<file path="src/rtl/hilo_muldiv_if.sv">
// EX-stage <-> HI/LO unit bundle: decoded op, forwarded operands, and the
// HI/LO state plus handshake status returned to the pipeline.
interface hilo_muldiv_if #(
  parameter int WIDTH = 32
);
  logic             valid;
  logic [2:0]       op;
  logic             flush;
  logic [WIDTH-1:0] rs_val;
  logic [WIDTH-1:0] rt_val;
  logic             rd_req;
  logic [WIDTH-1:0] hi;
  logic [WIDTH-1:0] lo;
  logic             busy;
  logic             stall;
  logic             done;

  modport master (
    output valid, op, flush, rs_val, rt_val, rd_req,
    input  hi, lo, busy, stall, done
  );

  modport slave (
    input  valid, op, flush, rs_val, rt_val, rd_req,
    output hi, lo, busy, stall, done
  );
endinterface

</file>
<file path="src/rtl/hilo_muldiv_unit.sv">
// HI/LO register unit: mthi/mtlo writes plus an iterative radix-2
// shift-add multiplier (WIDTH steps + sign fix) that stalls dependent ops.
module hilo_muldiv_unit #(
  parameter int WIDTH = 32
) (
  input logic          clk,
  input logic          rst,
  hilo_muldiv_if.slave bus
);
  localparam int CW = (WIDTH > 1) ? $clog2(WIDTH) : 1;

  typedef enum logic [1:0] {IDLE, RUN, FIX} state_e;

  state_e             state_q, state_d;
  logic [WIDTH-1:0]   hi_q, hi_d, lo_q, lo_d;
  logic [WIDTH-1:0]   mcand_q, mcand_d, mplier_q, mplier_d;
  logic [2*WIDTH-1:0] prod_q, prod_d;
  logic [CW-1:0]      cnt_q, cnt_d;
  logic               neg_q, neg_d, done_q, done_d;

  logic               is_op, is_signed, busy, stall, acc;
  logic [WIDTH-1:0]   rs_mag, rt_mag;
  logic [WIDTH:0]     sum;

  always_comb begin
    is_op     = (bus.op >= 3'd1) && (bus.op <= 3'd4);
    is_signed = (bus.op == 3'd1);
    busy      = (state_q != IDLE);
    stall     = busy & bus.valid & ~bus.flush & (bus.rd_req | is_op);
    acc       = bus.valid & ~bus.flush & ~stall & is_op;
    // The most negative value negates to itself, which is exactly 2^(WIDTH-1) unsigned.
    rs_mag    = (is_signed && bus.rs_val[WIDTH-1]) ? -bus.rs_val : bus.rs_val;
    rt_mag    = (is_signed && bus.rt_val[WIDTH-1]) ? -bus.rt_val : bus.rt_val;
    sum       = {1'b0, prod_q[2*WIDTH-1:WIDTH]}
              + {1'b0, (mplier_q[0] ? mcand_q : {WIDTH{1'b0}})};

    // NOTE: every _d defaults to its _q first, so no path through the case
    // below leaves a variable unassigned and no latch is inferred.
    state_d  = state_q;
    hi_d     = hi_q;
    lo_d     = lo_q;
    mcand_d  = mcand_q;
    mplier_d = mplier_q;
    prod_d   = prod_q;
    cnt_d    = cnt_q;
    neg_d    = neg_q;
    done_d   = 1'b0;

    unique case (state_q)
      IDLE: begin
        if (acc) begin
          unique case (bus.op)
            3'd3: hi_d = bus.rs_val;
            3'd4: lo_d = bus.rs_val;
            default: begin
              mcand_d  = rs_mag;
              mplier_d = rt_mag;
              neg_d    = is_signed & (bus.rs_val[WIDTH-1] ^ bus.rt_val[WIDTH-1]);
              prod_d   = '0;
              cnt_d    = '0;
              state_d  = RUN;
            end
          endcase
        end
      end
      RUN: begin
        // Add into the upper half with carry, then shift the whole product right.
        prod_d   = {sum, prod_q[WIDTH-1:1]};
        mplier_d = mplier_q >> 1;
        cnt_d    = cnt_q + CW'(1);
        if (cnt_q == CW'(WIDTH - 1)) state_d = FIX;
      end
      FIX: begin
        {hi_d, lo_d} = neg_q ? -prod_q : prod_q;
        done_d       = 1'b1;
        state_d      = IDLE;
      end
      default: state_d = IDLE;
    endcase
  end

  // NOTE: sequential state uses non-blocking assignments only, so every flop
  // samples the pre-edge value of every other flop.
  always_ff @(posedge clk) begin
    if (rst) begin
      state_q  <= IDLE;
      hi_q     <= '0;
      lo_q     <= '0;
      mcand_q  <= '0;
      mplier_q <= '0;
      prod_q   <= '0;
      cnt_q    <= '0;
      neg_q    <= 1'b0;
      done_q   <= 1'b0;
    end else begin
      state_q  <= state_d;
      hi_q     <= hi_d;
      lo_q     <= lo_d;
      mcand_q  <= mcand_d;
      mplier_q <= mplier_d;
      prod_q   <= prod_d;
      cnt_q    <= cnt_d;
      neg_q    <= neg_d;
      done_q   <= done_d;
    end
  end

  assign bus.hi    = hi_q;
  assign bus.lo    = lo_q;
  assign bus.busy  = busy;
  assign bus.stall = stall;
  assign bus.done  = done_q;
endmodule

</file>
<file path="src/flat_wrapper.sv">
// flat-port wrapper written by rule: the top's interface ports become plain ports
module hilo_muldiv_unit_flat 
#(
  parameter int WIDTH = 32
)
  (clk, rst, bus_valid, bus_op, bus_flush, bus_rs_val, bus_rt_val, bus_rd_req, bus_hi, bus_lo, bus_busy, bus_stall, bus_done);
  hilo_muldiv_if #(.WIDTH(WIDTH)) bus_i ();
  input logic clk;
  input logic rst;
  input wire logic [$bits(bus_i.valid)-1:0] bus_valid;
  input wire logic [$bits(bus_i.op)-1:0] bus_op;
  input wire logic [$bits(bus_i.flush)-1:0] bus_flush;
  input wire logic [$bits(bus_i.rs_val)-1:0] bus_rs_val;
  input wire logic [$bits(bus_i.rt_val)-1:0] bus_rt_val;
  input wire logic [$bits(bus_i.rd_req)-1:0] bus_rd_req;
  output wire logic [$bits(bus_i.hi)-1:0] bus_hi;
  output wire logic [$bits(bus_i.lo)-1:0] bus_lo;
  output wire logic [$bits(bus_i.busy)-1:0] bus_busy;
  output wire logic [$bits(bus_i.stall)-1:0] bus_stall;
  output wire logic [$bits(bus_i.done)-1:0] bus_done;
  assign bus_i.valid = bus_valid;
  assign bus_i.op = bus_op;
  assign bus_i.flush = bus_flush;
  assign bus_i.rs_val = bus_rs_val;
  assign bus_i.rt_val = bus_rt_val;
  assign bus_i.rd_req = bus_rd_req;
  assign bus_hi = bus_i.hi;
  assign bus_lo = bus_i.lo;
  assign bus_busy = bus_i.busy;
  assign bus_stall = bus_i.stall;
  assign bus_done = bus_i.done;
  hilo_muldiv_unit #(.WIDTH(WIDTH)) u_core (.clk(clk), .rst(rst), .bus(bus_i));
endmodule
</file>
<file path="config.mk">
export PLATFORM = asap7
export DESIGN_NAME = hilo_muldiv_unit_flat
export DESIGN_NICKNAME = d
export VERILOG_FILES = /design/src/rtl/hilo_muldiv_if.sv /design/src/rtl/hilo_muldiv_unit.sv /design/src/flat_wrapper.sv
export SDC_FILE = /design/constraint.sdc
export NUM_CORES = 1
export LEC_CHECK = 0
export ABC_AREA = 1
export BUFFER_PORTS_ARGS = -buffer_cell BUFx4_ASAP7_75t_R
export CELL_PAD_IN_SITES_DETAIL_PLACEMENT = 0
export CELL_PAD_IN_SITES_GLOBAL_PLACEMENT = 1
export CORE_MARGIN = 1
export CORE_UTILIZATION = 40
export CORNER = TC
export DETAILED_ROUTE_END_ITERATION = 8
export PLACE_DENSITY_LB_ADDON = 0.1
export SETUP_SLACK_MARGIN = 40.0
export SYNTH_ARGS = -nofsm -noshare
export SYNTH_HDL_FRONTEND = slang
export SYNTH_SLANG_ARGS = --single-unit
</file>
<file path="constraint.sdc">
# times in ps, capacitances in fF
create_clock -name clk -period 425 [get_ports clk]
set_clock_uncertainty 5 [all_clocks]
set_input_delay 63.75 -clock clk [delete_from_list [all_inputs] [get_ports clk]]
set_output_delay 63.75 -clock clk [all_outputs]
set_load 0.5 [all_outputs]
</file>
==> flow_metrics.tcl, run 1 <==
set metrics [dict create \
    outcome "finished, final reports clean" \
    drc 0 \
    synthCells 2088 \
    crit_path_start_kind "flip-flop" \
    utilization_pct 44.51 \
    cp_data_arrival_time_ps 447 \
    initial_core_util_pct 40.36 \
    vias_per_cell 7.828 \
    seqCellArea_sq_um 58.66 \
    ys_ff_latch 201 \
    clock_latency_ps 89 \
    crit_required_ps 490 \
    crit_path_max_fanout 5 \
    final_common_cell "INVx1" \
    drtIter0Drc 307 \
    slowest_delay_ps 68 \
    grt_pass1_wl_microns 10090 \
    synth_top_area_cell "DFFHQNx1" \
    final_cell_mix "338 x INVx1, 211 x NAND2x1, 198 x DFFHQNx1" \
    path_cells "NAND2x1 -> INVx1 -> NAND2x1 -> NOR2x1 -> NAND2x1 -> INVx1 -> NAND3x1 -> NOR2x1 -> AOI21x1 -> XOR2x2 -> OAI21x1" \
    syn_area_per_cell_sq_um 0.1124 \
    diodes 0 \
    overflow 0 \
    drive_gt1_share_pct 24.12 \
    slew_violations 0 \
    wl_microns 7048 \
    r2r_slack_ps 43 \
    slowest_stage "DFFHQNx1" \
    vdd.ir_drop.worst_mv 2.474 \
    m4_length_microns 540 \
    design_area_sq_um 258.7 \
    path_class "reg -> reg" \
    cp_top_family "simple AND/OR/NAND/NOR gates" \
    wl_per_cell_microns 2.946 \
    io_pins 139 \
    min_period_over_period_pct 89.82 \
    dp_slack_ps 26.35 \
    maxSlewHeadroom_pct 35.41 \
    fillers 3125 \
    wirelength_m2_microns 2957 \
    cts_tree "built" \
    cts_root_buf "BUFx8" \
    die_h_microns 26.22 \
    ant_nets 0 \
    crit_path_end_kind "flip-flop" \
    port_buffers 138 \
    syn2layout_area_growth_pct 10.28 \
    hold_class "in -> reg" \
    ys_top_cells_by_area "DFFHQNx1 25%, NAND2x1 8.2%, OAI21x1 7.9%" \
    multi_input_area_sq_um 154.3 \
    fin_nets 2278 \
    setup_ws_ps 43.29 \
    regToRegStartpoint "u_core.prod_q[3]" \
    yosysSeqAreaShare_pct 24.98 \
    grt_usage_pct 12.15 \
    dpl.hpwl_microns 5587 \
    place.gp.congestion 0.6167 \
    holdWs_ps 8.379 \
    routed-wl-m3_microns 3408 \
    fmax_mhz 2620 \
    crit_buf_inv 2 \
    synth_cell_types 35 \
    cts.sinks 201 \
    drt_pass1_iterations 4 \
    clkTransAtPathRegs_ps 17 \
    syn_nets 2161 \
    rr_worst_depth 11 \
    cp_common_cell "NAND2x1" \
    rows 89 \
    synth_area_sq_um 234.6 \
    fp.dieW_microns 26.22 \
    final-hold-violation-count 0 \
    coreArea_sq_um 581.3 \
    finalWorstPathRequiredPeriod_ps 381.7 \
    netlist.area_leader.share_pct 24.98 \
    setup_violations 0 \
    rsz0062_at_grt "true" \
    clock_path_buffers 3 \
    cts_inserted_buffers 15 \
    htree_num_levels 1 \
    min-delay-start "bus_rt_val[12]" \
    grt_pass1_vias 16550 \
    post_dp_cell_area_sq_um 250.8 \
    min_path_cells 3 \
    power_density_nw_per_um2 5162 \
    tightest_slew_ps 206.7 \
    holdBufCountCts 0 \
    power.leakage_uw 0.2627 \
    hold_end "u_core.mplier_q[12]" \
    grt_max_degree 72 \
    vias 18720 \
    dieArea_sq_um 687.4 \
    tns_ps 0 \
    timing.max_cap.violations 0 \
    rr_endpoint "u_core.bus.hi[16]" \
    yosysWarnings 1 \
]
-- per-stage QoR --
| stage | std cells | power, uW |
|---|---|---|
| 3_5_place_dp | 2355 | 851.9 |
| 3_3_place_gp | 2355 | 851.5 |
| 2_1_floorplan | 2088 | 794.7 |
| 6_report | 2392 | 1335 |
| 5_1_grt | 2392 | 1365 |
| 4_1_cts | 2382 | 1337 |
-- final cells by class --
type / instances / share of cell area [%]
Inverter: 344 / 5.855
Tap cell: 178 / 2.006
Timing Repair Buffer: 194 / 7.528
Sequential cell: 201 / 22.67
Clock buffer: 20 / 1.984
Multi-Input combinational cell: 1449 / 59.63
Clock inverter: 6 / 0.3268
-- tightest hold or removal path: cells and delay by family --
kind / cells / cell delay [ps]
AOI/OAI and AO/OA: 2 / 29
buffers and inverters: 1 / 21
-- metal layers --
layer / global-route usage (%) / share of wire (%) / up-vias
M5: 1.719 / 2.0 / 2
M7: 0 / 0 / -
M3: 24.77 / 48 / 957
M4: 2.509 / 7.7 / 137
M1: - / - / 7097
M2: 29.78 / 42 / 10530
M6: 0 / 0.014 / 0
-- power by group --
part           total, uW  switching [uW]  internal, uW
Sequential           604            13.8           590
Clock                501             241           260
Combinational        230             137          93.0
Total               1340             392           943
-- cells by family (layout without fill, tap and decap cells) --
| logic type | count (synthesis) | count (layout) | synth area share (%) |
|---|---|---|---|
| XOR/XNOR | 112 | 112 | 7.656 |
| adder cells (fa/ha/maj) | 1 | 1 | 0.08700 |
| AND/OR/NAND/NOR | 711 | 711 | 28.15 |
| flip-flops | 201 | 201 | 24.98 |
| buffers and inverters | 438 | 564 | 9.558 |
| AO/OA/AOI/OAI | 625 | 625 | 29.57 |
-- synth_stat cells --
master and n:
AND2x2 95, AND3x1 84, AND4x1 18, AND5x1 1
AO21x1 153, AO22x1 62, AO32x1 45, AOI211x1 2
AOI21x1 101, AOI221x1 2, AOI22x1 3, BUFx2 83
BUFx3 5, BUFx4f 1, BUFx6f 5, DFFHQNx1 201
FAx1 1, INVx1 342, INVx2 1, INVx3 1
NAND2x1 220, NAND2x2 3, NAND3x1 32, NOR2x1 193
NOR2x2 1, NOR3x1 13, OA211x2 5, OA21x2 70
OAI21x1 159, OAI22x1 23, OR2x2 4, OR3x1 44
OR4x1 3, XNOR2x2 6, XOR2x2 106
-- state kept, by name, indices dropped and copies added (netlist names) --
register	flops
u_core.bus.hi	32
u_core.mplier_q	32
u_core.state_q	2
u_core.neg_q	1
u_core.bus.lo	32
u_core.prod_q	64
u_core.cnt_q	5
u_core.bus.done	1
u_core.mcand_q	32
-- timing repair --
item	CTS	global route
setup buffers	1	10
setup endpoints to repair	16	21
gates resized for setup	6	22
pin swaps	3	19
-- worst max-delay path by stage --
stage                     slack [ps]                from                end  cells after the start
final                             43    u_core.prod_q[3]  u_core.bus.hi[16]                     11
after global routing              36  u_core.mplier_q[0]  u_core.prod_q[58]                     11
after CTS                         40  u_core.mplier_q[0]  u_core.prod_q[62]                     13
after detailed placement          26           bus_valid  u_core.mcand_q[9]                      9
after global placement            30           bus_valid  u_core.mcand_q[9]                      9
after floorplan                   41  u_core.mplier_q[0]  u_core.prod_q[55]                     13
Power figures use the tool's default switching activity.
==> inputs of run 2 (changes only) <==
--- a/config.mk
+++ b/config.mk
@@ -7,12 +7,15 @@
 export LEC_CHECK = 0
 export ABC_AREA = 1
 export BUFFER_PORTS_ARGS = -buffer_cell BUFx4_ASAP7_75t_R
+export CAP_MARGIN = 10
 export CELL_PAD_IN_SITES_DETAIL_PLACEMENT = 0
 export CELL_PAD_IN_SITES_GLOBAL_PLACEMENT = 1
 export CORE_MARGIN = 1
 export CORE_UTILIZATION = 40
 export CORNER = TC
+export CTS_BUF_LIST = BUFx8_ASAP7_75t_R BUFx16f_ASAP7_75t_R
 export DETAILED_ROUTE_END_ITERATION = 8
+export GPL_TIMING_DRIVEN = 0
 export PLACE_DENSITY_LB_ADDON = 0.1
 export SETUP_SLACK_MARGIN = 40.0
 export SYNTH_ARGS = -nofsm -noshare
==> run 2 against run 1 <==
  * Count of clock-buffer cells in the layout down 2
  * Register-to-register slack worse by 8 ps
  * Clock power down 5.0%
  * Final area increased by 4.0%
  * Flip-flop and latch count unchanged
  * Wire length rose by 8.5%
  * Non-clock buffer count up 100
  * Core utilization increased by 1.8 points
  * Critical path depth increased by 3
  * Combinational power up 12%
  * Global-route usage rose by 1.0 points
  * First-iteration DRC count fell by 12%
==> flow_metrics.tcl, run 2 (same netlist as run 1, synthesis figures left out) <==
set metrics [dict create \
    finalWorstPathRequiredPeriod_ps 389.8 \
    cp_common_cell "NOR2x1" \
    crit_buf_inv 4 \
    setup_violations 0 \
    rows 89 \
    wirelength_m2_microns 3135 \
    final_cell_mix "339 x INVx1, 200 x DFFHQNx1, 193 x NAND2x1" \
    power_density_nw_per_um2 4977 \
    drc 0 \
    path_cells "BUFx6f -> BUFx12f -> BUFx3 -> NOR2x2 -> XOR2x2 -> NAND2x2 -> NOR2x1 -> INVx1 -> NOR2x1 -> NAND2x1 -> AOI21x1 -> NOR2x1 -> AND2x2 -> OAI21x1" \
    rsz0062_at_grt "true" \
    hold_class "in -> reg" \
    routed-wl-m3_microns 3723 \
    outcome "finished, final reports clean" \
    grt_pass1_wl_microns 10710 \
    m4_length_microns 578 \
    clkTransAtPathRegs_ps 18 \
    cp_top_family "simple AND/OR/NAND/NOR gates" \
    drtIter0Drc 271 \
    holdBufCountCts 0 \
    path_class "reg -> reg" \
    dp_slack_ps -22.91 \
    holdWs_ps 10.66 \
    cts_tree "built" \
    fillers 3190 \
    overflow 0 \
    min_period_over_period_pct 91.73 \
    maxSlewHeadroom_pct 63.05 \
    port_buffers 137 \
    diodes 0 \
    setup_ws_ps 35.17 \
    grt_pass1_vias 17020 \
    final-hold-violation-count 0 \
    power.leakage_uw 0.2800 \
    dp_cells 2403 \
    multi_input_area_sq_um 156.8 \
    final_common_cell "INVx1" \
    clock_path_buffers 3 \
    place.gp.congestion 0.6265 \
    fp.dieW_microns 26.22 \
    ant_nets 0 \
    crit_path_max_fanout 5 \
    slowest_stage "DFFHQNx1" \
    htree_num_levels 1 \
    dpl.hpwl_microns 6272 \
    largest_reg_flops 64 \
    dieArea_sq_um 687.4 \
    die_h_microns 26.22 \
    drive_gt1_share_pct 29.20 \
    tightest_slew_ps 118.2 \
    crit_path_start_kind "flip-flop" \
    vias 19570 \
    initial_core_util_pct 40.36 \
    cts_root_buf "BUFx8" \
    seqCellArea_sq_um 58.63 \
    io_pins 139 \
    syn2layout_area_growth_pct 14.68 \
    vdd.ir_drop.worst_mv 2.136 \
    final_cells 2490 \
    clock_latency_ps 87 \
    vias_per_cell 7.860 \
    fin_nets 2378 \
    drt_pass1_iterations 3 \
    timing.max_cap.violations 0 \
    cts_inserted_buffers 15 \
    top_register "u_core.prod_q" \
    coreArea_sq_um 581.3 \
    finalPower_uw 1339 \
    cp_data_arrival_time_ps 453 \
    slew_violations 0 \
    wl_per_cell_microns 3.072 \
    cts.sinks 201 \
    grt_max_degree 21 \
    slowest_delay_ps 67 \
    wl_microns 7650 \
    r2r_slack_ps 35 \
    fmax_mhz 2565 \
    grt_usage_pct 13.14 \
    crit_path_end_kind "flip-flop" \
    crit_required_ps 488 \
]
-- run 2: cell types whose count changed in the layout (fill, tap and decap cells not counted), sizes merged --
cell     change
BUF         +98
CKINVDC      -1
INV          +1
-- run 2: final timing paths --
path                                             to  cells after the start                 from
worst max-delay path              u_core.prod_q[57]                     14   u_core.mplier_q[0]
worst min-delay path            u_core.mplier_q[12]                      3       bus_rt_val[12]
worst max register to register    u_core.prod_q[57]                     14   u_core.mplier_q[0]
worst min register to register  u_core.mplier_q[17]                      1  u_core.mplier_q[17]
-- run 2: routing by layer --
layer	global-route usage (%)	vias to the layer above	share of wire, %
M1	-	7295	-
M2	31.89	11010	41
M3	27.04	1112	49
M4	2.169	156	7.6
M5	2.499	0	2.8
M6	0	0	0
M7	0	-	0
-- run 2: power by group --
part / leakage, uW / internal [uW] / total, uW / switching (uW)
Combinational: 0.228 / 107 / 258 / 151
Clock: 0.00820 / 254 / 476 / 222
Sequential: 0.0443 / 591 / 605 / 14.0
Total: 0.280 / 952 / 1340 / 387
-- run 2: worst min-delay path, cell delays in order --
cell and delay, ps:
BUFx4 21, OA21x2 22, OAI22x1 8
-- run 2: what timing repair did --
action	CTS	global route
pin swaps	54	67
hold endpoints to repair	0	0
gates resized for setup	39	40
setup endpoints to repair	36	45
setup buffers	33	30
cloned	0	0
-- run 2: layout make-up --
| cell class | instances | share of cell area, % |
|---|---|---|
| buffer | 94 | 2.883 |
| clock buffer | 18 | 1.875 |
| clock inverter | 6 | 0.1409 |
| inverter | 344 | 5.635 |
| multi-input combinational | 1449 | 58.29 |
| sequential | 201 | 21.79 |
| tap | 178 | 1.929 |
| timing repair buffer | 200 | 7.461 |
-- run 2: through the flow --
| step | instance area, sq um | setup TNS [ps] | util (%) |
|---|---|---|---|
| 2_1_floorplan | 234.6 | 0 | - |
| 3_3_place_gp | 253.8 | -116.7 | 43.66 |
| 3_5_place_dp | 253.8 | -116.3 | 43.66 |
| 4_1_cts | 264.4 | 0 | 45.48 |
| 5_1_grt | 269.1 | 0 | 46.29 |
| 6_report | 269.1 | 0 | 46.29 |
==> inputs of run 3 (changes only) <==
--- a/config.mk
+++ b/config.mk
@@ -13,7 +13,7 @@
 export CORE_MARGIN = 1
 export CORE_UTILIZATION = 40
 export CORNER = TC
-export CTS_BUF_LIST = BUFx8_ASAP7_75t_R BUFx16f_ASAP7_75t_R
+export CTS_BUF_LIST = BUFx4_ASAP7_75t_R BUFx8_ASAP7_75t_R
 export DETAILED_ROUTE_END_ITERATION = 8
 export GPL_TIMING_DRIVEN = 0
 export PLACE_DENSITY_LB_ADDON = 0.1
==> run 3 against run 2 <==
  * Die area unchanged
  * Hold slack got worse by 0.16 ps
  * Wire length unchanged
  * Highest routed layer unchanged
==> flow_metrics.tcl, run 3 (same netlist as run 1, synthesis figures left out) <==
set metrics [dict create \
    crit_path_max_fanout 3 \
    cts_tree "built" \
    p_int_uw 996.8 \
    grt_pass1_wl_microns 10730 \
    cts.sinks 201 \
    drc 0 \
    slowest_delay_ps 65 \
    holdBufCountCts 0 \
    finalWorstPathRequiredPeriod_ps 387.1 \
    fp.dieW_microns 26.22 \
    post_dp_cell_area_sq_um 253.8 \
    seqCellArea_sq_um 58.63 \
    comb_power_share_pct 18.6 \
    cp_data_arrival_time_ps 450 \
    drive_gt1_share_pct 29.87 \
    crit_buf_inv 4 \
    r2r_slack_ps 38 \
    crit_path_start_kind "flip-flop" \
    critical_path_depth 13 \
    drt_pass1_iterations 3 \
    grt_pass1_vias 17150 \
    crit_start "u_core.mplier_q[0]" \
    tightest_slew_ps 117.7 \
    top_register "u_core.prod_q" \
    grt_usage_pct 13.14 \
    slowest_stage "DFFHQNx1" \
    htree_num_levels 1 \
    initial_core_util_pct 40.36 \
    rr_worst_depth 13 \
    ant_nets 0 \
    drtIter0Drc 240 \
    dieArea_sq_um 687.4 \
    diodes 0 \
    cts_root_buf "BUFx8" \
    overflow 0 \
    rows 89 \
    fmax_mhz 2583 \
    clock_latency_ps 89 \
    syn2layout_area_growth_pct 15.25 \
    crit_path_end_kind "flip-flop" \
    final_cells 2508 \
    multi_input_area_sq_um 157.0 \
    path_cells "BUFx6f -> BUFx12f -> OR3x1 -> INVx2 -> FAx1 -> INVx1 -> AOI211x1 -> NOR2x1 -> AO21x2 -> NAND2x1 -> AOI21x1 -> AOI21x1 -> OAI21x1" \
    rr_endpoint "u_core.prod_q[63]" \
    timing.max_cap.violations 0 \
    regToRegStartpoint "u_core.mplier_q[0]" \
    setup_ws_ps 37.91 \
    slew_violations 0 \
    rsz0062_at_grt "true" \
    dpl.hpwl_microns 6272 \
    io_pins 139 \
    crit_end "u_core.prod_q[63]" \
    power.leakage_uw 0.2803 \
    grt_max_degree 15 \
    cp_common_cell "AOI21x1" \
    setup_violations 0 \
    port_buffers 137 \
    dp_cells 2403 \
    vias 19580 \
    min_period_over_period_pct 91.08 \
    power_density_nw_per_um2 5132 \
    die_h_microns 26.22 \
    routed-wl-m3_microns 3720 \
    clock_path_buffers 3 \
    place.gp.congestion 0.6265 \
    dp_slack_ps -22.91 \
    maxSlewHeadroom_pct 63.22 \
    vias_per_cell 7.808 \
    clkPwrFrac_pct 37.8 \
    cp_top_family "compound AO/OA/AOI/OAI gates" \
    fillers 3244 \
    coreArea_sq_um 581.3 \
    wl_microns 7650 \
    outcome "finished, final reports clean" \
    wl_per_cell_microns 3.050 \
    fin_nets 2386 \
    p_sw_share_pct 28.15 \
    final-hold-violation-count 0 \
    final_cell_mix "336 x INVx1, 200 x DFFHQNx1, 191 x NAND2x1" \
    crit_required_ps 488 \
    largest_reg_flops 64 \
    hold_class "in -> reg" \
    wirelength_m2_microns 3141 \
    design_area_sq_um 270.4 \
    tns_ps 0 \
    seqPwrFrac_pct 43.7 \
    p_sw_uw 390.6 \
    final_common_cell "INVx1" \
    path_class "reg -> reg" \
    m4_length_microns 585 \
    clkTransAtPathRegs_ps 16 \
    vdd.ir_drop.worst_mv 2.142 \
    cts_inserted_buffers 28 \
]
run 3: cell count changes in the layout (fill, tap and decap cells not counted), sizes merged:
cell / delta
BUF: +17
INV: +1
run 3: worst register-to-register path, stage by stage (launching register included):
cell	delay, ps
DFFHQNx1	65
BUFx6f	31
BUFx12f	20
OR3x1	37
INVx2	14
FAx1	22
INVx1	16
AOI211x1	28
NOR2x1	27
AO21x2	31
NAND2x1	15
AOI21x1	26
AOI21x1	19
OAI21x1	15
run 3: area by class of cell:
| class | instances | area share [%] |
|---|---|---|
| sequential | 201 | 21.68 |
| inverter | 344 | 5.618 |
| clock buffer | 40 | 2.426 |
| buffer | 94 | 2.869 |
| timing repair buffer | 195 | 7.263 |
| multi-input combinational | 1449 | 58.05 |
| tap | 178 | 1.920 |
| clock inverter | 7 | 0.1725 |
run 3: how the worst min path moves through the flow:
stage,start,end,slack (ps),cells after the start
final,bus_rs_val[27],u_core.mcand_q[27],11,3
after CTS,bus_rt_val[12],u_core.mplier_q[12],7,3
after global placement,u_core.mplier_q[17],u_core.mplier_q[17],46,1
after global routing,bus_rt_val[12],u_core.mplier_q[12],5,3
after detailed placement,u_core.mplier_q[23],u_core.mplier_q[23],46,1
after floorplan,u_core.mplier_q[17],u_core.mplier_q[17],45,1
run 3: through the flow:
stage,util [%],power [uW],hold slack (ps)
after floorplan,-,794.7,44.91
after global placement,43.66,865.4,46.07
after detailed placement,43.66,866.0,46.34
after CTS,45.68,1383,6.508
after global routing,46.51,1420,5.168
final,46.51,1388,10.50
run 3: power groups by stage:
stage	combinational (uW)	sequential, uW	clock (uW)
2_1_floorplan	175	620	0
3_3_place_gp	243	623	0
3_5_place_dp	243	623	0
4_1_cts	252	606	526
5_1_grt	268	606	546
6_report	258	606	524
run 3: timing repair:
item | CTS | global route
setup buffers | 27 | 31
cloned | 0 | 0
setup endpoints to repair | 37 | 44
pin swaps | 47 | 58
gates resized for setup | 41 | 40
run 3: per-layer routing:
metal | track usage [%] | vias up | share of wire (%)
M1 | - | 7321 | -
M2 | 31.74 | 11000 | 41
M3 | 27.14 | 1104 | 49
M4 | 2.288 | 156 | 7.6
M5 | 2.434 | 0 | 2.7
M6 | 0 | 0 | 0
M7 | 0 | - | 0
